This run uses the IHP SG13G2 PDK with a modified .lib file. The gates' delay, capacitance and power values were changed, so the results differ from those of the original IHP SG13G2. The other PDK files (.lef, .gds, wire RC) are unchanged.

$ cat config.mk
export PLATFORM = ihp-sg13g2
export DESIGN_NAME = i2c_master_flat
export DESIGN_NICKNAME = d
export VERILOG_FILES = /design/src/rtl/i2c_pkg.sv /design/src/rtl/i2c_master_if.sv /design/src/rtl/i2c_master_clkgen.sv /design/src/rtl/i2c_master.sv /design/src/flat_wrapper.sv
export SDC_FILE = /design/constraint.sdc
export NUM_CORES = 1
export LEC_CHECK = 0
export BUFFER_PORTS_ARGS = -buffer_cell sg13g2_buf_2
export CORE_UTILIZATION = 43
export CTS_BUF_LIST = sg13g2_buf_16
export CTS_CLUSTER_DIAMETER = 120
export DETAILED_ROUTE_END_ITERATION = 10
export LIB_FILES = /design/modified/sg13g2_stdcell_typ_1p20V_25C.lib
export MAX_ROUTING_LAYER = Metal4
export SLEW_MARGIN = 0
export SYNTH_ARGS = -nofsm -noshare
export SYNTH_HDL_FRONTEND = slang
export SYNTH_HIERARCHICAL = 1
export SYNTH_SLANG_ARGS = --single-unit
$ cat constraint.sdc
create_clock -name clk -period 2.49 [get_ports clk]
set_input_delay 0.1245 -clock clk [delete_from_list [all_inputs] [get_ports clk]]
set_output_delay 0.1245 -clock clk [all_outputs]
set_load 0.05 [all_outputs]
$ cat src/rtl/i2c_pkg.sv
// Shared I2C definitions: FSM states, byte roles, phases and bus bit constants
// used by i2c_master and i2c_slave.
package i2c_pkg;

  typedef enum logic [2:0] {
    ST_IDLE,
    ST_START,
    ST_TXBYTE,
    ST_RXACK,
    ST_RSTART,
    ST_RXBYTE,
    ST_TXNACK,
    ST_STOP
  } state_t;

  // Which byte of the transaction the master has just sent.
  typedef enum logic [1:0] {
    B_DEV_W,
    B_REG,
    B_WDATA,
    B_DEV_R
  } byte_t;

  // Quarters of one SCL bit slot. SCL is low in SETUP and FALL and high in
  // RISE and HIGH, so slot boundaries always fall while SCL is low.
  typedef enum logic [1:0] {
    PH_SETUP,
    PH_RISE,
    PH_HIGH,
    PH_FALL
  } phase_t;

  localparam logic RW_WRITE = 1'b0;
  localparam logic RW_READ  = 1'b1;
  localparam logic ACK      = 1'b0;
  localparam logic NACK     = 1'b1;

endpackage

$ cat src/rtl/i2c_master_if.sv
// Command/response bundle of the I2C master; "master" is the requester side,
// "slave" is the i2c_master block that serves the command.
interface i2c_master_if;
  logic       cmd_valid;
  logic       cmd_ready;
  logic       cmd_rw;
  logic [6:0] cmd_dev;
  logic [7:0] cmd_reg;
  logic [7:0] cmd_wdata;
  logic       done;
  logic       ack_err;
  logic [7:0] rdata;

  modport master (
    output cmd_valid, cmd_rw, cmd_dev, cmd_reg, cmd_wdata,
    input  cmd_ready, done, ack_err, rdata
  );

  modport slave (
    input  cmd_valid, cmd_rw, cmd_dev, cmd_reg, cmd_wdata,
    output cmd_ready, done, ack_err, rdata
  );
endinterface

$ cat src/rtl/i2c_master_clkgen.sv
// Quarter-phase generator for the I2C master: DIV clk cycles per quarter.
// Define I2C_MASTER_STRETCH_EN to hold the RISE quarter until scl_i reads 1.
module i2c_master_clkgen
  import i2c_pkg::*;
#(
  parameter int DIV = 63
) (
  input  logic   clk,
  input  logic   rst_n,
  input  logic   run,
  input  logic   scl_i,
  output phase_t phase,
  output logic   tick
);

  localparam int          CW      = $clog2(DIV);
  localparam logic [CW-1:0] CNT_MAX = CW'(DIV - 1);

  logic [CW-1:0] cnt_q;
  phase_t        phase_q;
  logic          hold;

`ifdef I2C_MASTER_STRETCH_EN
  // A slave holding SCL low delays the start of the high-phase count.
  assign hold = (phase_q == PH_RISE) && !scl_i;
`else
  logic unused_scl_i;
  assign unused_scl_i = scl_i;
  assign hold         = 1'b0;
`endif

  assign tick  = run && !hold && (cnt_q == CNT_MAX);
  assign phase = phase_q;

  // NOTE: state registers use non-blocking assignments so every flop samples
  // the pre-edge values regardless of statement order.
  always_ff @(posedge clk or negedge rst_n) begin
    if (!rst_n) begin
      cnt_q   <= '0;
      phase_q <= PH_SETUP;
    end else if (!run) begin
      cnt_q   <= '0;
      phase_q <= PH_SETUP;
    end else if (!hold) begin
      if (cnt_q == CNT_MAX) begin
        cnt_q   <= '0;
        phase_q <= phase_t'(phase_q + 2'd1);
      end else begin
        cnt_q <= cnt_q + 1'b1;
      end
    end
  end

endmodule

$ cat src/rtl/i2c_master.sv
// Single-register I2C master: write or read one register of a 7-bit device.
// Clock stretching is honoured only with I2C_MASTER_STRETCH_EN defined.
module i2c_master
  import i2c_pkg::*;
#(
  parameter int DIV = 63
) (
  input  logic           clk,
  input  logic           rst_n,
  i2c_master_if.slave    host,
  output logic           scl_oe,
  input  logic           scl_i,
  output logic           sda_oe,
  input  logic           sda_i
);

  state_t     state_q, state_d;
  byte_t      byte_q, byte_d;
  logic [2:0] bit_q, bit_d;
  logic [7:0] sh_q, sh_d;
  logic       rw_q, rw_d;
  logic [6:0] dev_q, dev_d;
  logic [7:0] reg_q, reg_d;
  logic [7:0] wdata_q, wdata_d;
  logic       ack_q, ack_d;
  logic [7:0] rdata_q, rdata_d;
  logic       ack_err_q, ack_err_d;
  logic       done_q, done_d;
  logic       rdy_q;

  phase_t phase;
  logic   tick;
  logic   slot_end;
  logic   rise_end;

  i2c_master_clkgen #(.DIV(DIV)) u_clkgen (
    .clk   (clk),
    .rst_n (rst_n),
    .run   (state_q != ST_IDLE),
    .scl_i (scl_i),
    .phase (phase),
    .tick  (tick)
  );

  assign slot_end = tick && (phase == PH_FALL);
  assign rise_end = tick && (phase == PH_RISE);

  // rdy_q keeps cmd_ready low while reset is held and for no longer.
  assign host.cmd_ready = rdy_q && (state_q == ST_IDLE);
  assign host.done      = done_q;
  assign host.ack_err   = ack_err_q;
  assign host.rdata     = rdata_q;

  always_comb begin
    // NOTE: every variable gets its hold value first so no path infers a latch.
    state_d   = state_q;
    byte_d    = byte_q;
    bit_d     = bit_q;
    sh_d      = sh_q;
    rw_d      = rw_q;
    dev_d     = dev_q;
    reg_d     = reg_q;
    wdata_d   = wdata_q;
    ack_d     = ack_q;
    rdata_d   = rdata_q;
    ack_err_d = ack_err_q;
    done_d    = 1'b0;
    unique case (state_q)
      ST_IDLE: if (host.cmd_valid && host.cmd_ready) begin
        rw_d      = host.cmd_rw;
        dev_d     = host.cmd_dev;
        reg_d     = host.cmd_reg;
        wdata_d   = host.cmd_wdata;
        sh_d      = {host.cmd_dev, RW_WRITE};
        byte_d    = B_DEV_W;
        bit_d     = '0;
        ack_err_d = 1'b0;
        state_d   = ST_START;
      end
      ST_START: if (slot_end) state_d = ST_TXBYTE;
      ST_TXBYTE: if (slot_end) begin
        sh_d  = {sh_q[6:0], 1'b0};
        bit_d = bit_q + 3'd1;
        if (bit_q == 3'd7) state_d = ST_RXACK;
      end
      ST_RXACK: begin
        if (rise_end) ack_d = sda_i;
        if (slot_end) begin
          if (ack_q == NACK) begin
            ack_err_d = 1'b1;
            state_d   = ST_STOP;
          end else begin
            unique case (byte_q)
              B_DEV_W: begin
                sh_d = reg_q; byte_d = B_REG; state_d = ST_TXBYTE;
              end
              B_REG: begin
                if (rw_q == RW_READ) state_d = ST_RSTART;
                else begin
                  sh_d = wdata_q; byte_d = B_WDATA; state_d = ST_TXBYTE;
                end
              end
              B_WDATA: state_d = ST_STOP;
              B_DEV_R: state_d = ST_RXBYTE;
            endcase
          end
        end
      end
      ST_RSTART: if (slot_end) begin
        sh_d    = {dev_q, RW_READ};
        byte_d  = B_DEV_R;
        state_d = ST_TXBYTE;
      end
      ST_RXBYTE: begin
        if (rise_end) sh_d = {sh_q[6:0], sda_i};
        if (slot_end) begin
          bit_d = bit_q + 3'd1;
          if (bit_q == 3'd7) begin
            rdata_d = sh_q;
            state_d = ST_TXNACK;
          end
        end
      end
      ST_TXNACK: if (slot_end) state_d = ST_STOP;
      ST_STOP: if (slot_end) begin
        done_d  = 1'b1;
        state_d = ST_IDLE;
      end
      default: state_d = ST_IDLE;
    endcase
  end

  // Open-drain drive per slot; START/RSTART pull SDA and STOP releases it
  // while SCL is high, all other SDA changes land on slot edges with SCL low.
  always_comb begin
    scl_oe = 1'b0;
    sda_oe = 1'b0;
    unique case (state_q)
      ST_IDLE:   ;
      ST_START:  begin scl_oe = (phase == PH_FALL); sda_oe = phase[1]; end
      ST_TXBYTE: begin scl_oe = (phase == PH_SETUP) || (phase == PH_FALL); sda_oe = !sh_q[7]; end
      ST_RSTART: begin scl_oe = (phase == PH_SETUP) || (phase == PH_FALL); sda_oe = phase[1]; end
      ST_STOP:   begin scl_oe = (phase == PH_SETUP); sda_oe = !phase[1]; end
      default:   scl_oe = (phase == PH_SETUP) || (phase == PH_FALL);
    endcase
  end

  always_ff @(posedge clk or negedge rst_n) begin
    if (!rst_n) begin
      state_q   <= ST_IDLE;
      byte_q    <= B_DEV_W;
      bit_q     <= '0;
      sh_q      <= '0;
      rw_q      <= RW_WRITE;
      dev_q     <= '0;
      reg_q     <= '0;
      wdata_q   <= '0;
      ack_q     <= ACK;
      rdata_q   <= '0;
      ack_err_q <= 1'b0;
      done_q    <= 1'b0;
      rdy_q     <= 1'b0;
    end else begin
      state_q   <= state_d;
      byte_q    <= byte_d;
      bit_q     <= bit_d;
      sh_q      <= sh_d;
      rw_q      <= rw_d;
      dev_q     <= dev_d;
      reg_q     <= reg_d;
      wdata_q   <= wdata_d;
      ack_q     <= ack_d;
      rdata_q   <= rdata_d;
      ack_err_q <= ack_err_d;
      done_q    <= done_d;
      rdy_q     <= 1'b1;
    end
  end

endmodule

$ cat src/flat_wrapper.sv
// flat-port wrapper written by rule: the top's interface ports become plain ports
module i2c_master_flat import i2c_pkg::*;
#(
  parameter int DIV = 63
)
  (clk, rst_n, scl_oe, scl_i, sda_oe, sda_i, host_cmd_valid, host_cmd_rw, host_cmd_dev, host_cmd_reg, host_cmd_wdata, host_cmd_ready, host_done, host_ack_err, host_rdata);
  i2c_master_if host_i ();
  input  logic clk;
  input  logic rst_n;
  output logic scl_oe;
  input  logic scl_i;
  output logic sda_oe;
  input  logic sda_i;
  input wire logic [$bits(host_i.cmd_valid)-1:0] host_cmd_valid;
  input wire logic [$bits(host_i.cmd_rw)-1:0] host_cmd_rw;
  input wire logic [$bits(host_i.cmd_dev)-1:0] host_cmd_dev;
  input wire logic [$bits(host_i.cmd_reg)-1:0] host_cmd_reg;
  input wire logic [$bits(host_i.cmd_wdata)-1:0] host_cmd_wdata;
  output wire logic [$bits(host_i.cmd_ready)-1:0] host_cmd_ready;
  output wire logic [$bits(host_i.done)-1:0] host_done;
  output wire logic [$bits(host_i.ack_err)-1:0] host_ack_err;
  output wire logic [$bits(host_i.rdata)-1:0] host_rdata;
  assign host_i.cmd_valid = host_cmd_valid;
  assign host_i.cmd_rw = host_cmd_rw;
  assign host_i.cmd_dev = host_cmd_dev;
  assign host_i.cmd_reg = host_cmd_reg;
  assign host_i.cmd_wdata = host_cmd_wdata;
  assign host_cmd_ready = host_i.cmd_ready;
  assign host_done = host_i.done;
  assign host_ack_err = host_i.ack_err;
  assign host_rdata = host_i.rdata;
  i2c_master #(.DIV(DIV)) u_core (.clk(clk), .rst_n(rst_n), .host(host_i), .scl_oe(scl_oe), .scl_i(scl_i), .sda_oe(sda_oe), .sda_i(sda_i));
endmodule
$ cat ihp-sg13g2_excerpts/config.mk
# From ihp-sg13g2/config.mk (excerpt)
# A value set with ?= is a default, which the design's own settings replace.
export DONT_USE_CELLS += \
sg13g2_lgcp_1 \
sg13g2_sighold \
sg13g2_slgcp_1 \
sg13g2_dfrbp_2
export IO_PLACER_V ?= Metal2
export IO_PLACER_H ?= Metal3
export CORE_MARGIN ?= 17.5
export PLACE_DENSITY ?= 0.65
export MIN_ROUTING_LAYER    ?= Metal2
export MAX_ROUTING_LAYER    ?= Metal5
$ cat ihp-sg13g2_excerpts/tech.lef
# From ihp-sg13g2/lef/sg13g2_tech.lef (excerpt)
LAYER Metal2
  TYPE ROUTING ;
  DIRECTION VERTICAL ;
  PITCH 0.48 ;
  WIDTH 0.20 ;
END Metal2
LAYER Metal3
  TYPE ROUTING ;
  DIRECTION HORIZONTAL ;
  PITCH 0.42 ;
  WIDTH 0.20 ;
END Metal3
LAYER Metal4
  TYPE ROUTING ;
  DIRECTION VERTICAL ;
  PITCH 0.48 ;
  WIDTH 0.20 ;
END Metal4
LAYER Metal5
  TYPE ROUTING ;
  DIRECTION HORIZONTAL ;
  PITCH 0.42 ;
  WIDTH 0.20 ;
END Metal5
# From ihp-sg13g2/lef/sg13g2_stdcell.lef (excerpt)
SITE CoreSite
  CLASS CORE ;
  SIZE 0.48 BY 3.78 ;
END CoreSite
$ cat ihp-sg13g2_excerpts/setRC.tcl
# From ihp-sg13g2/setRC.tcl (excerpt)
# kohm/um and pF/um, for estimates until the routed wires are extracted.
set_layer_rc -layer Metal2 -resistance 2.53519E-03 -capacitance 1.69121E-04
set_layer_rc -layer Metal3 -resistance 1.54329E-03 -capacitance 1.82832E-04
set_layer_rc -layer Metal4 -resistance 6.31424E-04 -capacitance 1.66454E-04
set_layer_rc -layer Metal5 -resistance 6.84051E-04 -capacitance 8.57431E-05
set_wire_rc -signal -resistance 2.07259E-03 -capacitance 1.73072E-04
set_wire_rc -clock -resistance 2.48603E-03 -capacitance 1.44812E-04
$ cat ihp-sg13g2_excerpts/modified/cells.lib
/* modified .lib: these are not the original PDK's values */
/* Excerpt of the modified library that the flow read. It holds, for a selection of cell families,
   the type with the most instances after synthesis (run 1). It also covers part of the worst setup
   path after layout (run 1). Some of that path's arcs have their delay table, with only the index
   points near the path's slews and loads. Where several tables fit an arc's edges, the slowest sets
   its delay; tables that set no delay on this path are left out. The other tables are samples, cut
   to their first index points. Everything else is left out. */
/* /design/modified/sg13g2_stdcell_typ_1p20V_25C.lib (modified) */
library (sg13g2_stdcell_typ_1p20V_25C) {
  delay_model : table_lookup;
  capacitive_load_unit (1,pf);
  leakage_power_unit : "1pW";
  time_unit : "1ns";
  voltage_unit : "1V";
  nom_voltage : 1.2;
  power_lut_template (POWER_7x7ds1) {
    variable_1 : input_transition_time;
    variable_2 : total_output_net_capacitance;
  }
  lu_table_template (TIMING_DELAY_7x7ds1) {
    variable_1 : input_net_transition;
    variable_2 : total_output_net_capacitance;
  }
  power_lut_template (passive_POWER_7x1ds1) {
    variable_1 : input_transition_time;
  }
  cell (sg13g2_a21oi_1) {
    area : 9.072;
    cell_leakage_power : 146.531;
    pin (Y) {
      direction : "output";
      function : "!((A1*A2)+B1)";
    }
    pin (A1) {
      direction : "input";
      capacitance : 0.00265225;
      rise_capacitance : 0.00262761;
      fall_capacitance : 0.00267689;
    }
    pin (A2) {
      direction : "input";
      capacitance : 0.00268355;
      rise_capacitance : 0.00272432;
      fall_capacitance : 0.00264278;
    }
    pin (B1) {
      direction : "input";
      capacitance : 0.0025329;
      rise_capacitance : 0.00259494;
      fall_capacitance : 0.00247086;
    }
  }
  cell (sg13g2_a221oi_1) {
    area : 14.5152;
    pin (Y) {
      direction : "output";
      function : "!((A1*A2)+(B1*B2)+C1)";
      timing () {
        related_pin : "A2";
        timing_sense : negative_unate;
        timing_type : combinational;
        when : "(A1 * !B1 * !B2 * !C1)";
        cell_fall (TIMING_DELAY_7x7ds1) {
          index_1 ("0.0186, 0.0966, 0.174");
          index_2 ("0.001, 0.0234");
          values ( \
            "0.0574107, 0.161528", \
            "0.0919291, 0.200367", \
            "0.116557, 0.235118" \
          );
        }
      }
    }
    pin (A1) {
      direction : "input";
      capacitance : 0.00261056;
      rise_capacitance : 0.0025883;
      fall_capacitance : 0.00263283;
    }
    pin (A2) {
      direction : "input";
      capacitance : 0.00264217;
      rise_capacitance : 0.00268467;
      fall_capacitance : 0.00259969;
    }
    pin (B1) {
      direction : "input";
      capacitance : 0.00257359;
      rise_capacitance : 0.00256626;
      fall_capacitance : 0.00258091;
    }
    pin (B2) {
      direction : "input";
      capacitance : 0.00265812;
      rise_capacitance : 0.00271502;
      fall_capacitance : 0.00260123;
    }
    pin (C1) {
      direction : "input";
      capacitance : 0.00251319;
      rise_capacitance : 0.00258137;
      fall_capacitance : 0.00244502;
    }
  }
  cell (sg13g2_and2_1) {
    area : 9.072;
    cell_leakage_power : 203.663;
    pin (X) {
      direction : "output";
      function : "(A*B)";
      timing () {
        related_pin : "B";
        timing_sense : positive_unate;
        timing_type : combinational;
        cell_rise (TIMING_DELAY_7x7ds1) {
          index_1 ("0.0966, 0.174, 0.3294");
          index_2 ("0.001, 0.0234");
          values ( \
            "0.119085, 0.200554", \
            "0.143746, 0.226617", \
            "0.179319, 0.265143" \
          );
        }
      }
    }
    pin (A) {
      direction : "input";
      capacitance : 0.00183064;
      rise_capacitance : 0.00183195;
      fall_capacitance : 0.00182933;
    }
    pin (B) {
      direction : "input";
      capacitance : 0.00182601;
      rise_capacitance : 0.00186444;
      fall_capacitance : 0.00178757;
    }
  }
  cell (sg13g2_buf_1) {
    area : 7.2576;
    cell_leakage_power : 150.031;
    pin (X) {
      direction : "output";
      function : "A";
      timing () {
        related_pin : "A";
        timing_sense : positive_unate;
        timing_type : combinational;
        cell_rise (TIMING_DELAY_7x7ds1) {
          index_1 ("0.0186, 0.0966");
          index_2 ("0.001, 0.0234");
          values ( \
            "0.0651082, 0.151063", \
            "0.108696, 0.195489" \
          );
        }
      }
    }
    pin (A) {
      direction : "input";
      capacitance : 0.00185598;
      rise_capacitance : 0.00188004;
      fall_capacitance : 0.00183192;
    }
  }
  cell (sg13g2_dfrbpq_1) {
    area : 48.9888;
    cell_leakage_power : 1363.08;
    pin (Q) {
      direction : "output";
      function : "IQ";
      timing () {
        related_pin : "CLK";
        timing_sense : non_unate;
        timing_type : rising_edge;
        cell_rise (TIMING_DELAY_7x7ds1) {
          index_1 ("0.0186, 0.0966");
          index_2 ("0.0234, 0.039, 0.0648");
          values ( \
            "0.279161, 0.333739, 0.424295", \
            "0.327225, 0.381949, 0.472054" \
          );
        }
      }
    }
    pin (CLK) {
      direction : "input";
      capacitance : 0.00213265;
      rise_capacitance : 0.0022864;
      fall_capacitance : 0.00195328;
      internal_power () {
        rise_power (passive_POWER_7x1ds1) {
          index_1 ("0.0186, 0.0966");
          values ( \
            "0.0101631, 0.00980766" \
          );
        }
      }
    }
    pin (D) {
      direction : "input";
      capacitance : 0.00109311;
      rise_capacitance : 0.00108534;
      fall_capacitance : 0.00110088;
    }
    pin (RESET_B) {
      direction : "input";
      capacitance : 0.00391673;
      rise_capacitance : 0.00392437;
      fall_capacitance : 0.00391035;
    }
    ff (IQ,IQN) {
      clear : "RESET_B'";
      clocked_on : "CLK";
      next_state : "D";
    }
  }
  cell (sg13g2_inv_1) {
    area : 5.4432;
    cell_leakage_power : 105.845;
    pin (Y) {
      direction : "output";
      function : "!(A)";
      timing () {
        related_pin : "A";
        timing_sense : negative_unate;
        timing_type : combinational;
        cell_rise (TIMING_DELAY_7x7ds1) {
          index_1 ("0.0186, 0.0966, 0.174");
          index_2 ("0.001, 0.0234");
          values ( \
            "0.0207703, 0.0857459", \
            "0.0402317, 0.128653", \
            "0.0499539, 0.16264" \
          );
        }
      }
    }
    pin (A) {
      direction : "input";
      capacitance : 0.00209324;
      rise_capacitance : 0.00213102;
      fall_capacitance : 0.00205547;
    }
  }
  cell (sg13g2_mux2_1) {
    area : 18.144;
    cell_leakage_power : 477.898;
    pin (X) {
      direction : "output";
      function : "(!S*A0)+(S*A1)";
      timing () {
        related_pin : "S";
        timing_sense : negative_unate;
        timing_type : combinational;
        when : "(A0 * !A1)";
        cell_rise (TIMING_DELAY_7x7ds1) {
          index_1 ("0.174, 0.3294");
          index_2 ("0.001, 0.0234");
          values ( \
            "0.191617, 0.269949", \
            "0.224834, 0.303238" \
          );
        }
      }
      internal_power () {
        related_pin : "S";
        rise_power (POWER_7x7ds1) {
          index_1 ("0.0186, 0.0966, 0.174");
          index_2 ("0.001, 0.0234, 0.039");
          values ( \
            "0.00835063, 0.00870078, 0.00872608", \
            "0.0082666, 0.00859899, 0.00865272", \
            "0.00823789, 0.00850515, 0.00856182" \
          );
        }
      }
    }
    pin (A0) {
      direction : "input";
      capacitance : 0.00283616;
      rise_capacitance : 0.00287947;
      fall_capacitance : 0.00279284;
    }
    pin (A1) {
      direction : "input";
      capacitance : 0.0029423;
      rise_capacitance : 0.00298544;
      fall_capacitance : 0.00289917;
    }
    pin (S) {
      direction : "input";
      capacitance : 0.00515132;
      rise_capacitance : 0.00519852;
      fall_capacitance : 0.00510411;
    }
  }
  cell (sg13g2_nand2_1) {
    area : 7.2576;
    cell_leakage_power : 109.682;
    pin (Y) {
      direction : "output";
      function : "!(A*B)";
      timing () {
        related_pin : "B";
        timing_sense : negative_unate;
        timing_type : combinational;
        cell_fall (TIMING_DELAY_7x7ds1) {
          index_1 ("0.0186, 0.0966, 0.174");
          index_2 ("0.001, 0.0234, 0.039");
          values ( \
            "0.0648627, 0.237124, 0.354939", \
            "0.110435, 0.305361, 0.424627", \
            "0.136847, 0.363264, 0.488404" \
          );
        }
      }
    }
    pin (A) {
      direction : "input";
      capacitance : 0.00282821;
      rise_capacitance : 0.00286909;
      fall_capacitance : 0.00278734;
    }
    pin (B) {
      direction : "input";
      capacitance : 0.00291856;
      rise_capacitance : 0.00303411;
      fall_capacitance : 0.002803;
    }
  }
  cell (sg13g2_nor2_1) {
    area : 7.2576;
    cell_leakage_power : 114.434;
    pin (Y) {
      direction : "output";
      function : "!(A+B)";
      timing () {
        related_pin : "A";
        timing_sense : negative_unate;
        timing_type : combinational;
        cell_rise (TIMING_DELAY_7x7ds1) {
          index_1 ("0.0966, 0.174, 0.3294");
          index_2 ("0.001, 0.0234");
          values ( \
            "0.0662667, 0.20608", \
            "0.0792527, 0.233508", \
            "0.0951468, 0.281754" \
          );
        }
      }
    }
    pin (A) {
      direction : "input";
      capacitance : 0.00246295;
      rise_capacitance : 0.00243987;
      fall_capacitance : 0.00248604;
    }
    pin (B) {
      direction : "input";
      capacitance : 0.00236444;
      rise_capacitance : 0.00242414;
      fall_capacitance : 0.00230473;
    }
  }
  cell (sg13g2_o21ai_1) {
    area : 9.072;
    cell_leakage_power : 165.898;
    pin (Y) {
      direction : "output";
      function : "!((A1+A2)*B1)";
      timing () {
        related_pin : "A1";
        timing_sense : negative_unate;
        timing_type : combinational;
        cell_rise (TIMING_DELAY_7x7ds1) {
          index_1 ("0.0186, 0.0966, 0.174, 0.3294");
          index_2 ("0.001, 0.0234");
          values ( \
            "0.116304, 0.389111", \
            "0.165906, 0.445496", \
            "0.198158, 0.493751", \
            "0.243913, 0.582067" \
          );
        }
      }
      internal_power () {
        related_pin : "B1";
        rise_power (POWER_7x7ds1) {
          index_1 ("0.0186, 0.0966, 0.174");
          index_2 ("0.001, 0.0234");
          values ( \
            "0.0027273, 0.00355435", \
            "0.00248032, 0.00317425", \
            "0.0027191, 0.0029413" \
          );
        }
      }
    }
    pin (A1) {
      direction : "input";
      capacitance : 0.00310183;
      rise_capacitance : 0.00318705;
      fall_capacitance : 0.00301661;
    }
    pin (A2) {
      direction : "input";
      capacitance : 0.00307335;
      rise_capacitance : 0.00324534;
      fall_capacitance : 0.00290137;
    }
    pin (B1) {
      direction : "input";
      capacitance : 0.00295286;
      rise_capacitance : 0.00303565;
      fall_capacitance : 0.00287007;
    }
  }
  cell (sg13g2_or4_1) {
    area : 14.5152;
    cell_leakage_power : 322.683;
    pin (X) {
      direction : "output";
      function : "(A+B+C+D)";
      timing () {
        related_pin : "D";
        timing_sense : positive_unate;
        timing_type : combinational;
        cell_fall (TIMING_DELAY_7x7ds1) {
          index_1 ("0.0966, 0.174, 0.3294");
          index_2 ("0.039, 0.0648");
          values ( \
            "0.339443, 0.411032", \
            "0.367821, 0.439559", \
            "0.41391, 0.486343" \
          );
        }
      }
    }
    pin (A) {
      direction : "input";
      capacitance : 0.00181149;
      rise_capacitance : 0.00182071;
      fall_capacitance : 0.00180228;
    }
    pin (B) {
      direction : "input";
      capacitance : 0.001748;
      rise_capacitance : 0.00177257;
      fall_capacitance : 0.00172344;
    }
    pin (C) {
      direction : "input";
      capacitance : 0.00172507;
      rise_capacitance : 0.00176076;
      fall_capacitance : 0.00168939;
    }
    pin (D) {
      direction : "input";
      capacitance : 0.0016676;
      rise_capacitance : 0.0017406;
      fall_capacitance : 0.00159461;
    }
  }
  cell (sg13g2_tiehi) {
    area : 7.2576;
    cell_leakage_power : 80.1312;
    pin (L_HI) {
      direction : "output";
      function : "1";
    }
  }
  cell (sg13g2_xor2_1) {
    area : 14.5152;
    cell_leakage_power : 513.791;
    pin (X) {
      direction : "output";
      function : "(A^B)";
      timing () {
        related_pin : "A";
        timing_sense : non_unate;
        timing_type : combinational;
        cell_rise (TIMING_DELAY_7x7ds1) {
          index_1 ("0.0186, 0.0966");
          index_2 ("0.001, 0.0234");
          values ( \
            "0.0669479, 0.21736", \
            "0.0995671, 0.255094" \
          );
        }
      }
    }
    pin (A) {
      direction : "input";
      capacitance : 0.00448131;
      rise_capacitance : 0.00453465;
      fall_capacitance : 0.00442797;
    }
    pin (B) {
      direction : "input";
      capacitance : 0.00400578;
      rise_capacitance : 0.00406908;
      fall_capacitance : 0.00394247;
    }
  }
}
(results with the modified .lib)
== Use of the excerpt's cells after synthesis (run 1) ==
{| class="wikitable"
|+ Cells by type
! cell type !! count !! total area (um2)
|-
| dfrbpq_1 || 60 || 2939.3
|-
| mux2_1 || 49 || 889.1
|-
| o21ai_1 || 27 || 244.9
|-
| a21oi_1 || 21 || 190.5
|-
| nor2_1 || 15 || 108.9
|-
| nand2_1 || 12 || 87.1
|-
| inv_1 || 12 || 65.3
|-
| a221oi_1 || 11 || 159.7
|-
| buf_1 || 7 || 50.8
|-
| and2_1 || 5 || 45.4
|-
| xor2_1 || 2 || 29.0
|-
| or4_1 || 1 || 14.5
|-
| tiehi || 1 || 7.3
|-
| types not in the excerpt (22) || 70 || 821.5
|-
| total || 293 || 5653.2
|}

== Slew, load and delay along the final worst setup path (run 1) ==
With extracted wires. A load is pins plus wire; the timer also models wire resistance, so a delay can differ from the table's value at that load.

* Path type: register to register
* Clock arrival at the launching flip-flop: 0.2632 ns

{| class="wikitable"
|+ Arcs
! cell type !! timing arc !! transitions !! wire delay to the input (ns) !! slew at the input (ns) !! fanout !! load capacitance (pF) !! cell delay (ns)
|-
| dfrbpq_1 || CLK -> Q || rise -> rise || 0.0000 || 0.0282 || 6 || 0.0241 || 0.2874
|-
| nand3_1 || C -> Y || rise -> fall || 0.0002 || 0.1308 || 3 || 0.0115 || 0.2929
|-
| nor2_1 || A -> Y || fall -> rise || 0.0001 || 0.2338 || 2 || 0.0091 || 0.1456
|-
| and2_1 || B -> X || rise -> rise || 0.0001 || 0.1156 || 3 || 0.0102 || 0.1587
|-
| nand2_1 || B -> Y || rise -> fall || 0.0000 || 0.0636 || 2 || 0.0060 || 0.1325
|-
| o21ai_1 || A1 -> Y || fall -> rise || 0.0000 || 0.1284 || 1 || 0.0043 || 0.2214
|-
| a221oi_1 || A2 -> Y || rise -> fall || 0.0000 || 0.1602 || 1 || 0.0034 || 0.1244
|-
| or4_1 || D -> X || fall -> fall || 0.0000 || 0.1069 || 8 || 0.0600 || 0.4000
|-
| mux2_1 || S -> X || fall -> rise || 0.0017 || 0.2402 || 1 || 0.0029 || 0.2125
|}

* Arrival: 2.2410 ns
* Data required time: 2.6078 ns
* Path slack: 0.3668 ns

(results with the modified .lib)
==> results.json, run 1 <==
{
  "status": "finished with violations",
  "violations": "fanout limit",
  "muxShareOfSynthArea_pct": 16.1,
  "ant_nets": 0,
  "start_util_pct": 45.1,
  "slew_violations": 0,
  "synth-simple-area-share_pct": 12.5,
  "synth_xor_area_share_pct": 0.770,
  "critical_path_arrival_ns": 2.24,
  "vias": 2418,
  "nets": 396,
  "r2r_setup_slack_ns": 0.37,
  "drive_gt1_share_pct": 17.6,
  "drt_iter0_markers": 120,
  "via_per_inst": 6.55,
  "holdPathStages": 2,
  "diodes": 0,
  "hpwl_mm": 7.47,
  "critical_path.cell_chain": "nand3_1, nor2_1, and2_1, nand2_1, o21ai_1, a221oi_1, or4_1, mux2_1",
  "grt_max_degree": 17,
  "r2r_cells": 8,
  "worstHoldPathType": "in -> reg",
  "wl_metal3_mm": 4.75,
  "cap_violations": 0,
  "leakagePower_nw": 610,
  "drtPass1Iterations": 4,
  "cts_setup_buffers": 0,
  "synth_comb_area_leader": "multiplexers",
  "max-slew-margin-rel_pct": 83.5,
  "clkLatencyLatePin_ns": 0.27,
  "wl_metal4_um": 188,
  "end_kind": "flip-flop",
  "syn_nets": 322,
  "fill_cells": 653,
  "rows": 29,
  "setup_tns_ns": 0,
  "grt_overflow_total": 0,
  "wl_metal2_mm": 5.10,
  "clockBufferDepth": 2,
  "ys_seq_elements": 60,
  "grt_pass1_vias": 2583,
  "cts_hold_buf": 0,
  "synthCells": 293,
  "finalSetupViolations": 0,
  "pre_cts_slack_ns": 0.405,
  "cts-resized-gates": 0,
  "wl_mm": 10.0,
  "skew_ns": 0.00333,
  "min_period_ns": 2.12,
  "ios": 42,
  "cts_buffers": 17,
  "tightestPinTransition_ns": 0.414,
  "netlist_area_um2": 5650,
  "taps": 0,
  "worst-path-max-fanout": 8,
  "wl_per_cell_um": 27.2,
  "cts_tree": "built",
  "die_h_um": 150,
  "die_w_um": 150,
  "finalWorstSetupSlack_ns": 0.367,
  "max_stage_delay_ns": 0.40,
  "htree_levels": 4,
  "grt_usage_pct": 9.02,
  "die_area_um2": 22400,
  "cp-start-kind": "flip-flop",
  "max_freq_mhz": 471,
  "gp_congestion": 0.601,
  "ys_warn_count": 5,
  "crit_family": "simple AND/OR/NAND/NOR gates",
  "antenna_found_initial": 0,
  "synth_compound_area_share_pct": 13.3,
  "path_buf_inv": 0,
  "crit_cells": 8,
  "synth.distinct_cells": 35,
  "power_density_nw_per_um2": 366,
  "finalCritPeriodShare_pct": 85.3,
  "cp.required_ns": 2.61,
  "crit_type": "reg -> reg",
  "areaGrowthSynthToFinish_pct": 20.6,
  "route.detailed.drc": 0,
  "drv_fanout": 1,
  "rsz0062_at_grt": "no",
  "ctsRootBufferMaster": "buf_16",
  "final-hold-violation-count": 0,
  "avgSynthCellArea_um2": 19.3,
  "core_area_um2": 12500,
  "cts.sink_count": 60,
  "clk_pin_slew_worst_paths_ns": 0.03,
  "yosysSeqAreaShare_pct": 52.0,
  "cp_slowest_cell": "or4_1",
  "grt_pass1_wl_mm": 16.0,
  "ir_drop_v": 0.00573,
  "port_buffers": 40
}
[through the flow]
stage	hold WS, ns	instance area (µm²)	power (mW)	util [%]	instances
detailed placement	0.333	6030	1.23	48.1	348
finish	0.0905	6820	2.49	54.4	369
global route	0.0701	6820	2.56	54.4	369
CTS	0.0698	6820	2.51	54.4	369
floorplan	0.247	5650	1.20	-	293
global placement	0.334	6030	1.23	48.1	348
[logic make-up after synthesis]
| kind of cell | after synthesis |
|---|---|
| flip-flops | 60 |
| XOR/XNOR | 3 |
| other | 1 |
| buffers and inverters | 30 |
| AND/OR/NAND/NOR | 76 |
| multiplexers | 50 |
| AO/OA/AOI/OAI | 73 |
[layout by cell type, fill, tap and decap left out, drive strengths merged, types with 10 or more instances in the layout]
cell type,instances
buf,89
dfrbpq,60
mux2,50
o21ai,27
a21oi,22
inv,17
nor2,15
nand2,12
a22oi,12
a221oi,11
nand3,10
[path summary, 6_finish.rpt]
path                                                          from                               to
worst min-delay path                             host_cmd_wdata[3]    u_core/wdata_q[3]$_DFFE_PN0P_
max in group asynchronous                                    rst_n      u_core/dev_q[4]$_DFFE_PN0P_
worst max register to register  u_core/u_clkgen/cnt_q[1]$_DFF_PN0_       u_core/sh_q[2]$_DFFE_PN0P_
min in group asynchronous                                    rst_n          u_core/rw_q$_DFFE_PN0P_
worst max-delay path            u_core/u_clkgen/cnt_q[1]$_DFF_PN0_       u_core/sh_q[2]$_DFFE_PN0P_
worst min register to register     u_core/host.ack_err$_DFFE_PN0P_  u_core/host.ack_err$_DFFE_PN0P_
[Yosys cell counts]
cell type | instances | share of area (%)
mux2_2 | 1 | 0.35
xnor2_1 | 1 | 0.26
nor2b_1 | 5 | 0.80
nor3_2 | 1 | 0.29
a21o_1 | 1 | 0.22
nand4_1 | 4 | 0.77
nand2b_1 | 4 | 0.64
or2_1 | 1 | 0.16
a21oi_1 | 21 | 3.4
nand3_1 | 10 | 1.6
a221oi_1 | 11 | 2.8
buf_8 | 2 | 0.83
buf_2 | 4 | 0.64
nand2_1 | 12 | 1.5
dfrbpq_1 | 60 | 52
and2_1 | 5 | 0.80
tiehi | 1 | 0.13
buf_1 | 7 | 0.90
inv_1 | 12 | 1.2
or4_1 | 1 | 0.26
nor2_1 | 15 | 1.9
buf_16 | 1 | 0.80
nor3_1 | 6 | 0.96
nand3b_1 | 6 | 1.3
xor2_1 | 2 | 0.51
o21ai_1 | 27 | 4.3
a21oi_2 | 1 | 0.26
and3_1 | 1 | 0.22
mux2_1 | 49 | 16
nand2b_2 | 2 | 0.51
a22oi_1 | 12 | 2.3
nor4_1 | 1 | 0.19
nor2b_2 | 2 | 0.45
buf_4 | 3 | 0.77
inv_2 | 1 | 0.13
[flip-flops by register name (all words and copies together) (netlist names)]
register,flops
u_core/sh_q,8
u_core/rw_q,1
u_core/state_q,3
u_core/wdata_q,8
u_core/host.ack_err,1
u_core/host.rdata,8
u_core/ack_q,1
u_core/dev_q,7
u_core/reg_q,8
u_core/u_clkgen/phase,2
u_core/u_clkgen/cnt_q,6
u_core/host.done,1
u_core/rdy_q,1
u_core/bit_q,3
u_core/byte_q,2
[report_power, final]
part / switching [mW] / total (mW) / internal (mW)
clock network: 0.300 / 1.28 / 0.977
logic: 0.0193 / 0.0379 / 0.0186
registers: 0.00106 / 1.18 / 1.18
[cell type report]
type | instances | area [µm²] | area share (%)
multi-input combinational | 202 | 2410 | 35.4
clock inverter | 4 | 21.8 | 0.319
sequential | 60 | 2940 | 43.1
inverter | 13 | 72.6 | 1.06
clock buffer | 17 | 771 | 11.3
timing repair buffer | 72 | 595 | 8.73
tie | 1 | 7.26 | 0.106
[per-layer routing]
layer	up-vias	track usage (%)	part of all wire, %
Metal1	1263	-	-
Metal2	1114	15.5	51
Metal3	41	11.0	47
Metal4	0	0	1.9
Metal5	-	-	0
No activity file was read; power rests on OpenSTA's default activity.
==> inputs of run 2 (changes only) <==
Settings changed: MAX_ROUTING_LAYER Metal4 to unset.
(results with the modified .lib)
==> results.json, run 2 (synthesized netlist as in run 1, its figures left out) <==
{
  "status": "finished with violations",
  "violations": "fanout limit",
  "ios": 42,
  "ctsRootBufferMaster": "buf_16",
  "r2r_setup_slack_ns": 0.37,
  "finalSetupViolations": 0,
  "cp.required_ns": 2.61,
  "grt_util_metal3_pct": 11.2,
  "cts.sink_count": 60,
  "crit_type": "reg -> reg",
  "diodes": 0,
  "r2r_cells": 8,
  "fill_cells": 653,
  "slew_violations": 0,
  "use_metal2_pct": 15.3,
  "areaGrowthSynthToFinish_pct": 20.6,
  "die_w_um": 150,
  "placed_cells": 348,
  "grt_pass1_wl_mm": 16.0,
  "rsz0062_at_grt": "no",
  "finalInstanceArea_um2": 6820,
  "drive_gt1_share_pct": 17.6,
  "wl_per_cell_um": 27.2,
  "end_kind": "flip-flop",
  "cp-start-kind": "flip-flop",
  "wl_mm": 10.0,
  "route.detailed.drc": 0,
  "max-slew-margin-rel_pct": 82.7,
  "grt_usage_pct": 6.51,
  "r2r_end": "u_core/sh_q[2]$_DFFE_PN0P_",
  "layout_common_cells": "dfrbpq_1 (60), mux2_1 (49), buf_2 (40)",
  "core_area_um2": 12500,
  "grt_pass1_vias": 2563,
  "placed_area_um2": 6030,
  "grt_busiest_layer": "Metal2",
  "hp-start": "host_cmd_wdata[3]",
  "min_period_ns": 2.12,
  "start_util_pct": 45.1,
  "final-hold-violation-count": 0,
  "finish.utilization_pct": 54.4,
  "clkLatencyLatePin_ns": 0.27,
  "cts_buffers": 17,
  "drtPass1Iterations": 4,
  "final_cells": 369,
  "gp_congestion": 0.487,
  "clockBufferDepth": 2,
  "skew_ns": 0.00344,
  "critical_path.cell_chain": "nand3_1, nor2_1, and2_1, nand2_1, o21ai_1, a221oi_1, or4_1, mux2_1",
  "die_area_um2": 22400,
  "max_freq_mhz": 472,
  "timing.rr.start": "u_core/u_clkgen/cnt_q[1]$_DFF_PN0_",
  "leakagePower_nw": 610,
  "hpwl_mm": 7.47,
  "ir_drop_v": 0.00576,
  "final_common_cell": "dfrbpq_1",
  "whs_endpoint": "u_core/wdata_q[3]$_DFFE_PN0P_",
  "rows": 29,
  "htree_levels": 4,
  "port_buffers": 40,
  "antenna_found_initial": 0,
  "vias": 2395,
  "cts_tree": "built",
  "ant_nets": 0,
  "grt_overflow_total": 0,
  "cts-resized-gates": 0,
  "die_h_um": 150,
  "max_stage_delay_ns": 0.40,
  "drt_iter0_markers": 133,
  "cp_slowest_cell": "or4_1",
  "holdPathStages": 2,
  "worst-path-max-fanout": 8,
  "grt_max_degree": 17,
  "cap_violations": 0,
  "setup_tns_ns": 0,
  "use_metal4_pct": 0,
  "power_density_nw_per_um2": 365,
  "taps": 0,
  "worstHoldPathType": "in -> reg",
  "tightestPinTransition_ns": 0.434,
  "cts_hold_buf": 0,
  "clk_pin_slew_worst_paths_ns": 0.03,
  "finalCritPeriodShare_pct": 85.2,
  "via_per_inst": 6.49,
  "cts_setup_buffers": 0,
  "critical_path_arrival_ns": 2.24,
  "drv_fanout": 1,
  "nets": 396
}
run 2: worst max-delay path, delay by kind of cell, from the launching register on:
family             cells  cell delay [ns]
muxes                  1             0.21
and+or+nand+nor        5             1.13
DFF                    1             0.29
AOI/OAI and AO/OA      2             0.35
run 2: how the worst max path moves through the flow:
stage / start / end / slack [ns] / cells after the start
CTS: u_core/u_clkgen/cnt_q[1]$_DFF_PN0_ / u_core/sh_q[7]$_DFFE_PN0P_ / 0.39 / 8
finish: u_core/u_clkgen/cnt_q[1]$_DFF_PN0_ / u_core/sh_q[2]$_DFFE_PN0P_ / 0.37 / 8
detailed placement: u_core/u_clkgen/cnt_q[1]$_DFF_PN0_ / u_core/sh_q[2]$_DFFE_PN0P_ / 0.40 / 8
global route: u_core/u_clkgen/cnt_q[1]$_DFF_PN0_ / u_core/sh_q[2]$_DFFE_PN0P_ / 0.14 / 8
floorplan: u_core/u_clkgen/cnt_q[0]$_DFF_PN0_ / u_core/host.rdata[0]$_DFFE_PN0P_ / 0.64 / 8
global placement: u_core/u_clkgen/cnt_q[1]$_DFF_PN0_ / u_core/sh_q[2]$_DFFE_PN0P_ / 0.42 / 8
run 2: report_power, final:
group	switching (mW)	total (mW)	internal (mW)
Clock	0.299	1.28	0.977
Combinational	0.0192	0.0379	0.0186
Sequential	0.00107	1.18	1.18
Total	0.319	2.49	2.17
run 2: final cells by class:
cell class	instances	area [µm²]	area share (%)
sequential	60	2940	43.1
multi-input combinational	202	2410	35.4
clock buffer	17	771	11.3
timing repair buffer	72	595	8.73
inverter	13	72.6	1.06
clock inverter	4	21.8	0.319
tie	1	7.26	0.106
run 2: through the flow:
stage / setup WS (ns) / power [mW] / hold slack (ns)
2_1_floorplan: 0.645 / 1.20 / 0.247
3_3_place_gp: 0.417 / 1.23 / 0.334
3_5_place_dp: 0.405 / 1.23 / 0.333
4_1_cts: 0.385 / 2.51 / 0.0698
5_1_grt: 0.144 / 2.55 / 0.0707
6_report: 0.370 / 2.49 / 0.0902
run 2: metal layers:
metal / routed length [µm] / vias up
Metal3: 4820 / 43
Metal5: 0 / -
Metal1: - / 1263
Metal4: 270 / 0
Metal2: 4940 / 1089
==> inputs of run 3 (changes only) <==
Settings changed: CORE_UTILIZATION 43 to 58, PLACE_DENSITY set to 0.82.
(results with the modified .lib)
==> results.json, run 3 (synthesized netlist as in run 1, its figures left out) <==
{
  "status": "finished with violations",
  "violations": "fanout limit",
  "ant_nets": 0,
  "route.detailed.drc": 0,
  "cts_buffers": 17,
  "htree_levels": 4,
  "crit_family": "simple AND/OR/NAND/NOR gates",
  "final_common_cell": "dfrbpq_1",
  "path_buf_inv": 0,
  "layout_common_cells": "dfrbpq_1 (60), mux2_1 (49), buf_2 (41)",
  "cp.required_ns": 2.61,
  "wl_metal3_mm": 4.25,
  "antenna_found_initial": 0,
  "worst-path-max-fanout": 8,
  "start_util_pct": 60.8,
  "core_area_um2": 9300,
  "end_kind": "flip-flop",
  "hpwl_mm": 7.20,
  "ios": 42,
  "grt_pass1_wl_mm": 16.1,
  "p_comb_share_pct": 1.6,
  "wl_mm": 10.2,
  "via_per_inst": 6.66,
  "drt_iter0_markers": 239,
  "port_buffers": 40,
  "areaGrowthSynthToFinish_pct": 20.6,
  "taps": 0,
  "cp-start-kind": "flip-flop",
  "clkLatencyLatePin_ns": 0.27,
  "wl_metal2_mm": 5.58,
  "pwr-share-clk_pct": 51.2,
  "grt_pass1_vias": 2466,
  "ir_drop_v": 0.00424,
  "cts.sink_count": 60,
  "cts-resized-gates": 0,
  "switchingPower_mw": 0.321,
  "min_period_ns": 2.15,
  "setup_tns_ns": 0,
  "placed_area_um2": 6030,
  "finalSetupViolations": 0,
  "drv_fanout": 1,
  "gp_congestion": 0.484,
  "grt_overflow_total": 0,
  "tightestPinTransition_ns": 0.501,
  "slew_violations": 0,
  "final_cells": 369,
  "drive_gt1_share_pct": 17.9,
  "ctsRootBufferMaster": "buf_16",
  "grt_usage_pct": 8.24,
  "die_h_um": 134,
  "skew_ns": 0.00277,
  "holdWs_ns": 0.0915,
  "seq_power_share_pct": 47.2,
  "worstHoldPathType": "in -> reg",
  "wl_metal4_um": 326,
  "cts_tree": "built",
  "vias": 2458,
  "grt_max_degree": 17,
  "max_freq_mhz": 465,
  "switching_share_pct": 12.9,
  "rsz0062_at_grt": "no",
  "power_density_nw_per_um2": 365,
  "max-slew-margin-rel_pct": 80.0,
  "crit_type": "reg -> reg",
  "placed_cells": 348,
  "die_area_um2": 17900,
  "wl_per_cell_um": 27.5,
  "leakagePower_nw": 335,
  "critical_path.cell_chain": "nand3_1, nor2_1, and2_1, nand2_1, o21ai_1, a221oi_1, or4_1, mux2_1",
  "finalInstanceArea_um2": 6820,
  "critical_path_arrival_ns": 2.27,
  "die_w_um": 134,
  "cts_setup_buffers": 0,
  "clockBufferDepth": 2,
  "rows": 25,
  "max_stage_delay_ns": 0.40,
  "drtPass1Iterations": 4,
  "diodes": 0,
  "highest_layer": "Metal4",
  "p_int_mw": 2.17,
  "cts_hold_buf": 0,
  "cp_slowest_cell": "or4_1",
  "final-hold-violation-count": 0,
  "nets": 396,
  "finalCritPeriodShare_pct": 86.4,
  "cap_violations": 0,
  "clk_pin_slew_worst_paths_ns": 0.03
}
[run 3: routing by layer]
metal / vias to the layer above / track usage, %
Metal1: 1263 / -
Metal2: 1119 / 22.1
Metal3: 76 / 11.9
Metal4: 0 / 0.263
Metal5: - / 0
[run 3: through the flow]
step | total power, mW | setup WS, ns | utilization, %
floorplan | 1.20 | 0.645 | -
detailed placement | 1.23 | 0.381 | 64.8
global route | 2.55 | 0.194 | 73.3
finish | 2.49 | 0.338 | 73.3
global placement | 1.23 | 0.444 | 64.8
CTS | 2.50 | 0.369 | 73.3
[run 3: worst paths after layout]
| check | from | endpoint | slack [ns] | depth (start not counted) |
|---|---|---|---|---|
| worst max-delay path | u_core/u_clkgen/cnt_q[1]$_DFF_PN0_ | u_core/sh_q[2]$_DFFE_PN0P_ | 0.34 | 8 |
| worst min-delay path | host_cmd_wdata[5] | u_core/wdata_q[5]$_DFFE_PN0P_ | 0.09 | 2 |
| worst max register to register | u_core/u_clkgen/cnt_q[1]$_DFF_PN0_ | u_core/sh_q[2]$_DFFE_PN0P_ | 0.34 | 8 |
| worst min register to register | u_core/host.ack_err$_DFFE_PN0P_ | u_core/host.ack_err$_DFFE_PN0P_ | 0.34 | 2 |
| max in group asynchronous | rst_n | u_core/host.rdata[3]$_DFFE_PN0P_ | 1.49 | 4 |
| min in group asynchronous | rst_n | u_core/rdy_q$_DFF_PN0_ | 0.16 | 1 |
[run 3: power by group through the flow]
| stage | Combinational (mW) | Sequential [mW] | Clock (mW) |
|---|---|---|---|
| 2_1_floorplan | 0.00790 | 1.19 | 0 |
| 3_3_place_gp | 0.0373 | 1.19 | 0 |
| 3_5_place_dp | 0.0384 | 1.19 | 0 |
| 4_1_cts | 0.0393 | 1.18 | 1.29 |
| 5_1_grt | 0.0433 | 1.18 | 1.33 |
| 6_report | 0.0396 | 1.18 | 1.28 |
[run 3: final cells by class]
cell class / instances / area, µm²
Clock buffer: 17 / 771
Clock inverter: 4 / 21.8
Fill cell: 392 / 2480
Inverter: 13 / 72.6
Multi-Input combinational cell: 202 / 2410
Sequential cell: 60 / 2940
Tie cell: 1 / 7.26
Timing Repair Buffer: 72 / 597
